File: config.mk
export PLATFORM = ihp-sg13g2
export DESIGN_NAME = router_pkt_reader
export DESIGN_NICKNAME = d
export VERILOG_FILES = /design/src/rtl/router_pkg.sv /design/src/rtl/router_pkt_timeout.sv /design/src/rtl/router_pkt_reader.sv
export SDC_FILE = /design/constraint.sdc
export NUM_CORES = 1
export LEC_CHECK = 0
export BUFFER_PORTS_ARGS = -buffer_cell sg13g2_buf_2
export CORE_MARGIN = 20
export CORE_UTILIZATION = 60
export CTS_CLUSTER_SIZE = 5
export DETAILED_ROUTE_END_ITERATION = 6
export PLACE_DENSITY = 0.85
export SYNTH_ARGS = -nofsm -noshare
export SYNTH_HDL_FRONTEND = slang
export SYNTH_SLANG_ARGS = --single-unit
File: constraint.sdc
create_clock -name clock -period 3.1 [get_ports clock]
set_input_delay 0.62 -clock clock [delete_from_list [all_inputs] [get_ports clock]]
set_output_delay 0.62 -clock clock [all_outputs]
set_load 0.02 [all_outputs]
File: src/rtl/router_pkg.sv
// Shared types and constants for the router egress packet readers.
package router_pkg;

  typedef enum logic [1:0] {IDLE, CAP, HOLD, WAIT} state_t;

  localparam int LEN_MSB         = 7;
  localparam int LEN_LSB         = 2;
  localparam int LEN_W           = LEN_MSB - LEN_LSB + 1;
  localparam int REM_W           = LEN_W + 1;
  localparam int DEFAULT_TIMEOUT = 30;

  // Bytes still to arrive after the header: L payload bytes plus the parity byte.
  function automatic logic [REM_W-1:0] hdr_rem(input logic [LEN_W-1:0] len);
    return REM_W'(len) + REM_W'(1);
  endfunction

endpackage

File: src/rtl/router_pkt_timeout.sv
// Destination stall watchdog: counts consecutive stalled cycles and emits a
// one-cycle pulse when the limit is reached. Shared by all egress readers.
module router_pkt_timeout
  import router_pkg::*;
#(
  parameter int TIMEOUT = DEFAULT_TIMEOUT,
  parameter int TO_W    = 5
) (
  input  logic clock,
  input  logic resetn,
  input  logic stall,
  output logic fire,
  output logic soft_reset
);

  logic [TO_W-1:0] to_cnt;

  // fire is combinational so the reader can abandon the byte on the same edge
  // that raises soft_reset.
  assign fire = stall && (to_cnt == TO_W'(TIMEOUT - 1));

  // NOTE: reset is synchronous (sampled only on the clock edge), and all
  // sequential state uses non-blocking assignments so every flop updates from
  // pre-edge values regardless of process ordering.
  always_ff @(posedge clock) begin
    if (!resetn) begin
      to_cnt     <= '0;
      soft_reset <= 1'b0;
    end else begin
      soft_reset <= fire;
      if (!stall || fire) begin
        to_cnt <= '0;
      end else begin
        to_cnt <= to_cnt + 1'b1;
      end
    end
  end

endmodule

File: src/rtl/router_pkt_reader.sv
// Egress reader for one router output FIFO: pops bytes one at a time, frames
// them into header/payload/parity, and hands each byte out with valid/ready.
module router_pkt_reader
  import router_pkg::*;
#(
  parameter int TIMEOUT = DEFAULT_TIMEOUT,
  parameter int TO_W    = 5
) (
  input  logic       clock,
  input  logic       resetn,
  input  logic       fifo_empty,
  input  logic [7:0] fifo_data,
  output logic       read_enb,
  output logic [7:0] pkt_data,
  output logic       pkt_valid,
  input  logic       dst_ready,
  output logic       pkt_sop,
  output logic       pkt_eop,
  output logic       parity_err,
  output logic       soft_reset
);

  state_t           state, state_nxt;
  logic [REM_W-1:0] rem, rem_nxt;
  logic [7:0]       par, par_nxt;
  logic [7:0]       data_nxt;
  logic             hdr_flag, hdr_nxt;
  logic             valid_nxt, sop_nxt, eop_nxt, perr_nxt;
  logic             rd_req;
  logic             stall;
  logic             to_fire;

  // pkt_valid is always set in HOLD, so HOLD && dst_ready is the accept.
  assign stall    = (state == HOLD) && !dst_ready;
  assign read_enb = rd_req && resetn;

  router_pkt_timeout #(
    .TIMEOUT (TIMEOUT),
    .TO_W    (TO_W)
  ) u_timeout (
    .clock      (clock),
    .resetn     (resetn),
    .stall      (stall),
    .fire       (to_fire),
    .soft_reset (soft_reset)
  );

  always_ff @(posedge clock) begin
    if (!resetn) state <= IDLE;
    else         state <= state_nxt;
  end

  // NOTE: every signal driven here gets a default first, so no path leaves a
  // value unassigned and no latch is inferred.
  always_comb begin
    state_nxt = state;
    rd_req    = 1'b0;
    rem_nxt   = rem;
    par_nxt   = par;
    hdr_nxt   = hdr_flag;
    data_nxt  = pkt_data;
    valid_nxt = pkt_valid;
    sop_nxt   = pkt_sop;
    eop_nxt   = pkt_eop;
    perr_nxt  = 1'b0;

    unique case (state)
      IDLE: begin
        if (!fifo_empty) begin
          rd_req    = 1'b1;
          hdr_nxt   = 1'b1;
          state_nxt = CAP;
        end
      end

      CAP: begin
        data_nxt  = fifo_data;
        valid_nxt = 1'b1;
        hdr_nxt   = 1'b0;
        sop_nxt   = 1'b0;
        eop_nxt   = 1'b0;
        if (hdr_flag) begin
          rem_nxt = hdr_rem(fifo_data[LEN_MSB:LEN_LSB]);
          par_nxt = fifo_data;
          sop_nxt = 1'b1;
        end else if (rem == REM_W'(1)) begin
          eop_nxt = 1'b1;
        end else begin
          par_nxt = par ^ fifo_data;
        end
        state_nxt = HOLD;
      end

      HOLD: begin
        if (to_fire) begin
          valid_nxt = 1'b0;
          sop_nxt   = 1'b0;
          eop_nxt   = 1'b0;
          rem_nxt   = '0;
          par_nxt   = '0;
          state_nxt = IDLE;
        end else if (dst_ready) begin
          valid_nxt = 1'b0;
          sop_nxt   = 1'b0;
          eop_nxt   = 1'b0;
          if (pkt_eop) begin
            perr_nxt  = (par != pkt_data);
            state_nxt = IDLE;
          end else begin
            // rem counts bytes after the header, so only payload accepts consume it.
            if (!pkt_sop) rem_nxt = rem - 1'b1;
            if (!fifo_empty) begin
              rd_req    = 1'b1;
              state_nxt = CAP;
            end else begin
              state_nxt = WAIT;
            end
          end
        end
      end

      WAIT: begin
        if (!fifo_empty) begin
          rd_req    = 1'b1;
          state_nxt = CAP;
        end
      end

      default: state_nxt = IDLE;
    endcase
  end

  always_ff @(posedge clock) begin
    if (!resetn) begin
      rem        <= '0;
      par        <= '0;
      hdr_flag   <= 1'b0;
      pkt_data   <= 8'h00;
      pkt_valid  <= 1'b0;
      pkt_sop    <= 1'b0;
      pkt_eop    <= 1'b0;
      parity_err <= 1'b0;
    end else begin
      rem        <= rem_nxt;
      par        <= par_nxt;
      hdr_flag   <= hdr_nxt;
      pkt_data   <= data_nxt;
      pkt_valid  <= valid_nxt;
      pkt_sop    <= sop_nxt;
      pkt_eop    <= eop_nxt;
      parity_err <= perr_nxt;
    end
  end

endmodule

==> flow_metrics.tcl, run 1 <==
set metrics [dict create \
    power_density_nw_per_um2 238.3 \
    min_path_type "flip-flop to flip-flop" \
    drive_gt1_share_pct 10.23 \
    ir_worst_vdd_v 0.002917 \
    synth_area_um2 3952 \
    slew_viol_final 0 \
    clock_skew_ps 5.183 \
    arrival_ps 1210 \
    synthMuxAreaShare_pct 0 \
    drtIter0Drc 183 \
    p_int_uw 855.3 \
    numCtsBuffers 9 \
    viasPerCell 6.243 \
    ctsResizeCount 0 \
    io_buffer_count 25 \
    avgSynthCellArea_um2 14.69 \
    synth-seq-cells 36 \
    finalWeightedCongestion 0.5011 \
    ant_nets 0 \
    placed_area_um2 4422 \
    core_um2 6096 \
    maxCapViolCount 0 \
    dr_wl_metal4_um 497 \
    grtUsageTotal_pct 7.553 \
    post-route-period-util_pct 59.18 \
    crit_path_end "read_enb" \
    chipHeight_um 121.2 \
    wl_metal3_um 3348 \
    root_buffer "buf_4" \
    fp.dieW_um 121.2 \
    netlist_instances 269 \
    cts_tree "done" \
    antenna_found_initial 0 \
    tightest_slew_ps 430.8 \
    worstRegToRegCells 5 \
    tap_cells 0 \
    post-route-min-period_ps 1834 \
    slew_headroom_pct 82.82 \
    grt_pass1_wl_um 12350 \
    yosysSeqAreaShare_pct 44.63 \
    regToRegStartpoint "rem[2]$_SDFFE_PN0P_" \
    clk_pin_slew_ps 40 \
    combPwrFrac_pct 15.8 \
    crit_required_ps 2480 \
    drv_fanout 0 \
    critPathBufInv 2 \
    synth_comb_area_leader "simple AND/OR/NAND/NOR gates" \
    status "finished clean" \
    grt_pass1_vias 1996 \
    regArea_um2 1764 \
    critPathMaxStageDelay_ps 190 \
    power_leakage_uw 0.1123 \
    synth_compound_area_share_pct 16.34 \
    postLayoutCoreUtil_pct 75.03 \
    cp.depth 5 \
    post-route-drc-count 0 \
    yosysWarnings 1 \
    fp.dieArea_um2 14680 \
    fill_cells 300 \
    crit_start "dst_ready" \
    start_util_pct 64.82 \
    wl_metal2_um 3815 \
    gr-total-overflow 0 \
    pwr-share-seq_pct 64.4 \
    routed_wl_um 7712 \
    place_ws_ps 1279 \
    synth-simple-area-share_pct 28.01 \
    h-tree-depth 3 \
    final_hold_viol_count 0 \
    layout_setup_ws_ps 1266 \
    cts_hold_buf 0 \
    p_switching_uw 234.8 \
    ioPinCount 26 \
    clock-sinks 36 \
    diodes 0 \
    worstSetupPathType "input port to output port" \
    power.share.switching_pct 21.54 \
    fin_nets 352 \
    drt_first_pass_iters 4 \
    crit_path_start_kind "input port" \
    yosysUniqueCellTypes 28 \
    finalInstanceArea_um2 4574 \
    rows 20 \
    grt_start_max_net_pins 9 \
    postCtsSetupBuffers 0 \
    setup_tns_ps 0 \
    pwr-share-clk_pct 19.9 \
    clock_path_buffers 2 \
    slowest_stage "nor2b_1" \
    crit_chain "buf_2 -> nor2b_1 -> nor3_1 -> nor3_1 -> buf_2" \
    synth_xor_area_share_pct 6.980 \
    critical_path.top_delay_family "simple AND/OR/NAND/NOR gates" \
    hpwl_um 6008 \
    clk_latency_ps 220 \
    end_kind "output port" \
    fmax_mhz 545.1 \
    most-common-layout-cells "36 x dfrbpq_1, 36 x tiehi, 35 x nand2_1" \
    rsz0062_at_grt "false" \
    critical_path.max_fanout 7 \
    r2r_slack_ps 1530 \
    vias 2135 \
    multiInputGateArea_um2 2028 \
    area_growth_pct 15.75 \
    finalSetupViolCount 0 \
    r2r_end "par[6]$_SDFFE_PN0P_" \
    wl_per_cell_um 22.55 \
]
[logic make-up after synthesis]
kind of cell / after synthesis
buffers and inverters: 21
AND/OR/NAND/NOR: 125
AO/OA/AOI/OAI: 67
other: 1
XOR/XNOR: 19
flip-flops: 36
[how the worst min path moves through the flow]
stage                                               from                        endpoint  slack [ps]  cells past startpoint
after floorplan           u_timeout.to_cnt[0]$_SDFF_PP0_  u_timeout.to_cnt[0]$_SDFF_PP0_         280                      1
after global placement    u_timeout.to_cnt[0]$_SDFF_PP0_  u_timeout.to_cnt[0]$_SDFF_PP0_         310                      1
after detailed placement        pkt_data[0]$_SDFFE_PN0P_        pkt_data[0]$_SDFFE_PN0P_         310                      2
after CTS                       pkt_data[0]$_SDFFE_PN0P_        pkt_data[0]$_SDFFE_PN0P_         330                      2
after global routing      u_timeout.to_cnt[0]$_SDFF_PP0_  u_timeout.to_cnt[0]$_SDFF_PP0_         340                      1
final                           pkt_data[0]$_SDFFE_PN0P_        pkt_data[0]$_SDFFE_PN0P_         320                      2
[cells in the mapped netlist, drive strengths merged]
master	count	area share, %
nand2	35	6.4
and3	5	1.6
or4	3	1.1
or2	2	0.46
nor4	7	2.2
o21ai	31	7.1
a221oi	3	1.1
a21o	1	0.32
tiehi	1	0.18
a22oi	10	2.7
and4	1	0.37
nand2b	12	2.8
nand3b	1	0.32
inv	6	0.83
nor2b	4	0.92
xor2	16	5.9
a21oi	22	5.1
nand4	1	0.28
buf	15	3.0
and2	8	1.8
xnor2	3	1.1
nor3	20	4.6
dfrbpq	36	45
nand3	8	1.8
nor2	18	3.3
[worst reg2reg max path, delay by kind of cell, from the launching register on]
| family | cells | stage delay (ps) |
|---|---|---|
| AO/OA/AOI/OAI | 3 | 620 |
| flip-flops | 1 | 220 |
| AND/OR/NAND/NOR | 2 | 590 |
[power groups by stage]
stage / clock network, uW / registers [uW] / logic [uW]
after global routing: 245 / 704 / 189
after global placement: 0 / 707 / 163
final: 217 / 702 / 172
after detailed placement: 0 / 709 / 169
after floorplan: 0 / 706 / 118
after CTS: 224 / 701 / 169
[per-stage QoR]
step | total power, uW | hold slack [ps] | instances
floorplan | 824.5 | 281.5 | 304
global placement | 870.5 | 305.8 | 329
detailed placement | 877.6 | 314.5 | 329
CTS | 1095 | 326.7 | 342
global route | 1139 | 342.2 | 342
finish | 1090 | 323.6 | 342
[final cells by class]
cell class                      count  share of cell area (%)
Sequential cell                    36                   38.56
Multi-Input combinational cell    211                   44.35
Inverter                            6                  0.7140
Clock inverter                      4                  0.4760
Timing Repair Buffer               40                   7.338
Clock buffer                        9                   2.856
Tie cell                           36                   5.712
[per-layer routing]
metal,global-route usage (%),up-vias,share of wire [%]
Metal2,19.51,958,49
Metal1,-,1077,-
Metal5,0,-,0.66
Metal3,11.67,95,43
Metal4,0,5,6.4
[registers in the layout, summed over array words and instances, names as in the netlist, 2 cells and up]
| signal | cells |
|---|---|
| par | 8 |
| pkt_data | 8 |
| rem | 7 |
| state | 2 |
| u_timeout.to_cnt | 5 |
Note: power is estimated with default switching activity, not from simulation.
==> inputs of run 2 (changes only) <==
--- a/config.mk
+++ b/config.mk
@@ -7,10 +7,10 @@
 export LEC_CHECK = 0
 export BUFFER_PORTS_ARGS = -buffer_cell sg13g2_buf_2
 export CORE_MARGIN = 20
-export CORE_UTILIZATION = 60
+export CORE_UTILIZATION = 53
 export CTS_CLUSTER_SIZE = 5
 export DETAILED_ROUTE_END_ITERATION = 6
-export PLACE_DENSITY = 0.85
+export PLACE_DENSITY = 0.8
 export SYNTH_ARGS = -nofsm -noshare
 export SYNTH_HDL_FRONTEND = slang
 export SYNTH_SLANG_ARGS = --single-unit
==> constraint.sdc (replaced) <==
create_clock -name clock -period 1.5 [get_ports clock]
set_input_delay 0.3 -clock clock [delete_from_list [all_inputs] [get_ports clock]]
set_output_delay 0.3 -clock clock [all_outputs]
set_load 0.02 [all_outputs]
==> flow_metrics.tcl, run 2 (synthesis results as in run 1) <==
set metrics [dict create \
    status "finished clean" \
    grt_pass1_vias 2043 \
    grt_pass1_wl_um 12150 \
    diodes 0 \
    viasPerCell 5.957 \
    fill_cells 397 \
    postLayoutCoreUtil_pct 64.58 \
    dp.cells 332 \
    hpwl_um 5958 \
    ctsResizeCount 0 \
    postCtsSetupBuffers 0 \
    most-common-layout-cells "36 x dfrbpq_1, 36 x tiehi, 35 x nand2_1" \
    critPathBufInv 2 \
    crit_chain "buf_1 -> nand2_1 -> nand2_1 -> nor3_1 -> buf_2" \
    routed_wl_um 7626 \
    fmax_mhz 758.6 \
    cts_hold_buf 0 \
    ioPinCount 26 \
    clock_skew_ps 8.637 \
    clock_path_buffers 2 \
    worstSetupPathType "flip-flop to output port" \
    root_buffer "buf_4" \
    ant_nets 0 \
    wl_metal2_um 3904 \
    clk_pin_slew_ps 40 \
    drv_fanout 0 \
    final_hold_viol_count 0 \
    post-route-min-period_ps 1318 \
    critical_path.top_delay_family "buffers and inverters" \
    finalSetupViolCount 0 \
    rsz0062_at_grt "false" \
    crit_top_cell "nand2_1" \
    rows 22 \
    slew_headroom_pct 84.58 \
    end_kind "output port" \
    area_growth_pct 16.76 \
    reg_top3 "par: 8 flops, pkt_data: 8 flops, rem: 7 flops" \
    drtIter0Drc 136 \
    fp.dieW_um 126.4 \
    grt_start_max_net_pins 9 \
    clock-sinks 36 \
    stdcell_count 345 \
    tap_cells 0 \
    crit_required_ps 1200 \
    core_um2 7145 \
    cts_tree "done" \
    dr_wl_metal4_um 361 \
    ir_worst_vdd_v 0.005866 \
    power_leakage_uw 0.1729 \
    slew_viol_final 0 \
    antenna_found_initial 0 \
    clk_latency_ps 230 \
    highest_layer "Metal4" \
    gr-total-overflow 0 \
    drive_gt1_share_pct 11.30 \
    wl_metal3_um 3360 \
    numCtsBuffers 9 \
    critical_path.max_fanout 7 \
    h-tree-depth 3 \
    wl_per_cell_um 22.10 \
    tightest_slew_ps 386.7 \
    setup_tns_ps 0 \
    vias 2055 \
    fin_nets 355 \
    min_path_type "input port to flip-flop" \
    arrival_ps 1020 \
    critPathMaxStageDelay_ps 230 \
    finalWeightedCongestion 0.5028 \
    post-route-drc-count 0 \
    chipHeight_um 126.4 \
    fp.dieArea_um2 15960 \
    grtUsageTotal_pct 6.746 \
    crit_path_start_kind "flip-flop" \
    io_buffer_count 25 \
    maxCapViolCount 0 \
    power_density_nw_per_um2 490.0 \
    slowest_stage "dfrbpq_1" \
    drt_first_pass_iters 4 \
    start_util_pct 55.31 \
    post-route-period-util_pct 87.88 \
]
-- run 2: cell types whose count changed in the layout (fill, tap and decap cells not counted) --
cell,before,now
buf_2,25,27
buf_1,15,14
buf_4,9,11
-- run 2: worst reg2reg max path, stage by stage, from the launching register on --
cell,delay [ps]
dfrbpq_1,210
or4_1,270
or4_1,220
a22oi_1,170
buf_2,170
o21ai_1,80
a21oi_1,60
-- run 2: area by class of cell --
class / count / area [um2] / area share (%)
multi-input combinational: 211 / 2028 / 43.96
sequential: 36 / 1764 / 38.22
timing repair buffer: 43 / 375.6 / 8.140
tie: 36 / 261.3 / 5.663
clock buffer: 9 / 130.6 / 2.831
inverter: 6 / 32.66 / 0.7078
clock inverter: 4 / 21.77 / 0.4719
-- run 2: worst paths after layout --
check                           startpoint                       end  slack [ps]  cells past startpoint
setup / recovery     state[0]$_SDFFE_PN0P_                  read_enb         180                      5
hold reg to reg   pkt_data[2]$_SDFFE_PN0P_  pkt_data[2]$_SDFFE_PN0P_         310                      2
setup reg to reg       rem[2]$_SDFFE_PN0P_       par[7]$_SDFFE_PN0P_         210                      6
hold / removal                fifo_data[1]  pkt_data[1]$_SDFFE_PN0P_         270                      3
-- run 2: per-layer routing --
metal,global-route usage (%),up-vias
Metal1,-,1076
Metal2,17.11,905
Metal3,10.62,74
Metal4,0.08971,0
Metal5,0,-
-- run 2: power breakdown --
part	switching [uW]	internal [uW]
Sequential	54.1	1400
Combinational	206	148
Clock	229	228
Total	490	1770
-- run 2: stage by stage --
stage	power [uW]	setup WS, ps	area (um2)	hold WS, ps
global placement	1803	173.1	4462	300.6
floorplan	1704	286.1	4206	281.5
global route	2353	100.0	4614	250.8
CTS	2272	167.5	4614	256.3
detailed placement	1815	164.8	4462	305.0
finish	2261	181.8	4614	266.3
==> inputs of run 3 (changes only) <==
--- a/config.mk
+++ b/config.mk
@@ -10,7 +10,9 @@
 export CORE_UTILIZATION = 53
 export CTS_CLUSTER_SIZE = 5
 export DETAILED_ROUTE_END_ITERATION = 6
+export MAX_ROUTING_LAYER = Metal4
 export PLACE_DENSITY = 0.8
 export SYNTH_ARGS = -nofsm -noshare
 export SYNTH_HDL_FRONTEND = slang
 export SYNTH_SLANG_ARGS = --single-unit
+export TNS_END_PERCENT = 30
==> flow_metrics.tcl, run 3 (synthesis results as in run 1) <==
set metrics [dict create \
    status "finished clean" \
    clock_skew_ps 8.102 \
    post-route-drc-count 0 \
    arrival_ps 1030 \
    root_buffer "buf_4" \
    hpwl_um 5958 \
    grt_start_max_net_pins 9 \
    end_kind "output port" \
    place_ws_ps 164.8 \
    gr-total-overflow 0 \
    viasPerCell 5.968 \
    fill_cells 397 \
    wl_metal2_um 3865 \
    slew_viol_final 0 \
    use_metal2_pct 17.14 \
    placed_area_um2 4462 \
    finalSetupViolCount 0 \
    diodes 0 \
    clk_pin_slew_ps 40 \
    r2r_end "par[7]$_SDFFE_PN0P_" \
    drt_first_pass_iters 4 \
    clock_path_buffers 2 \
    chipHeight_um 126.4 \
    postLayoutCoreUtil_pct 64.58 \
    finalWeightedCongestion 0.6219 \
    tap_cells 0 \
    io_buffer_count 25 \
    post-route-period-util_pct 88.72 \
    cts_hold_buf 0 \
    grt_pass1_vias 2054 \
    crit_path_end "read_enb" \
    fp.dieArea_um2 15960 \
    rows 22 \
    power_leakage_uw 0.1729 \
    h-tree-depth 3 \
    fmax_mhz 751.4 \
    wl_per_cell_um 22.15 \
    grt_busiest_layer "Metal2" \
    postCtsSetupBuffers 0 \
    critical_path.max_fanout 7 \
    vias 2059 \
    grtUsagemetal4_pct 0.08971 \
    post-route-min-period_ps 1331 \
    fin_nets 355 \
    crit_path_start_kind "flip-flop" \
    drtIter0Drc 139 \
    setup_tns_ps 0 \
    fp.dieW_um 126.4 \
    core_um2 7145 \
    min_path_type "input port to flip-flop" \
    regToRegStartpoint "rem[2]$_SDFFE_PN0P_" \
    ant_nets 0 \
    ioPinCount 26 \
    crit_required_ps 1200 \
    ctsResizeCount 0 \
    antenna_found_initial 0 \
    maxCapViolCount 0 \
    reg_top3 "par: 8 flops, pkt_data: 8 flops, rem: 7 flops" \
    dr_wl_metal4_um 386 \
    final_hold_viol_count 0 \
    area_growth_pct 16.76 \
    clk_latency_ps 230 \
    wl_metal3_um 3388 \
    tightest_slew_ps 356.3 \
    cts_tree "done" \
    min_path_cells 3 \
    grtUsagemetal3_pct 10.62 \
    rsz0062_at_grt "false" \
    grt_pass1_wl_um 12150 \
    clock-sinks 36 \
    start_util_pct 55.31 \
    most-common-layout-cells "36 x dfrbpq_1, 36 x tiehi, 35 x nand2_1" \
    crit_start "state[0]$_SDFFE_PN0P_" \
    finalInstanceArea_um2 4614 \
    routed_wl_um 7641 \
    drv_fanout 0 \
    ir_worst_vdd_v 0.005796 \
    slew_headroom_pct 85.79 \
    r2r_slack_ps 200 \
    layout_setup_ws_ps 169.2 \
    numCtsBuffers 9 \
    drive_gt1_share_pct 11.30 \
    power_density_nw_per_um2 490.1 \
    worstRegToRegCells 6 \
    grtUsageTotal_pct 9.415 \
    worstSetupPathType "flip-flop to output port" \
]
-- run 3: cell counts in the layout (fill, tap and decap cells not counted) --
No cell type changed its count.
-- run 3: power breakdown --
part,total [uW],internal [uW],switching [uW]
clock,456,228,228
sequential,1450,1400,54.0
combinational,355,148,207
total,2260,1770,490
-- run 3: final cells by class --
cell class                      count  area, um2  share of cell area [%]
Inverter                            6      32.66                  0.7078
Tie cell                           36      261.3                   5.663
Clock buffer                        9      130.6                   2.831
Sequential cell                    36       1764                   38.22
Multi-Input combinational cell    211       2028                   43.96
Timing Repair Buffer               43      375.6                   8.140
Clock inverter                      4      21.77                  0.4719
-- run 3: worst min path at each step --
stage	from	end	slack [ps]
3_5_place_dp	pkt_data[2]$_SDFFE_PN0P_	pkt_data[2]$_SDFFE_PN0P_	310
4_1_cts	fifo_data[1]	pkt_data[1]$_SDFFE_PN0P_	260
5_1_grt	fifo_data[1]	pkt_data[1]$_SDFFE_PN0P_	250
6_report	fifo_data[1]	pkt_data[1]$_SDFFE_PN0P_	270
2_1_floorplan	u_timeout.to_cnt[0]$_SDFF_PP0_	u_timeout.to_cnt[0]$_SDFF_PP0_	280
3_3_place_gp	pkt_data[4]$_SDFFE_PN0P_	pkt_data[4]$_SDFFE_PN0P_	300
-- run 3: per-stage QoR --
step | total power (uW) | std cells | hold WS [ps]
final | 2261 | 345 | 269.2
after detailed placement | 1815 | 332 | 305.0
after global routing | 2353 | 345 | 253.5
after floorplan | 1704 | 304 | 281.5
after global placement | 1803 | 332 | 300.6
after CTS | 2272 | 345 | 256.3
-- run 3: critical path, stage by stage, from the launching register on --
cell and delay [ps]:
dfrbpq_1 230, buf_1 160, nand2_1 90, nand2_1 80, nor3_1 110, buf_2 140
-- run 3: metal layers --
metal | up-vias | share of wire (%)
Metal1 | 1075 | -
Metal3 | 79 | 44
Metal5 | - | 0
Metal2 | 905 | 51
Metal4 | 0 | 5.1
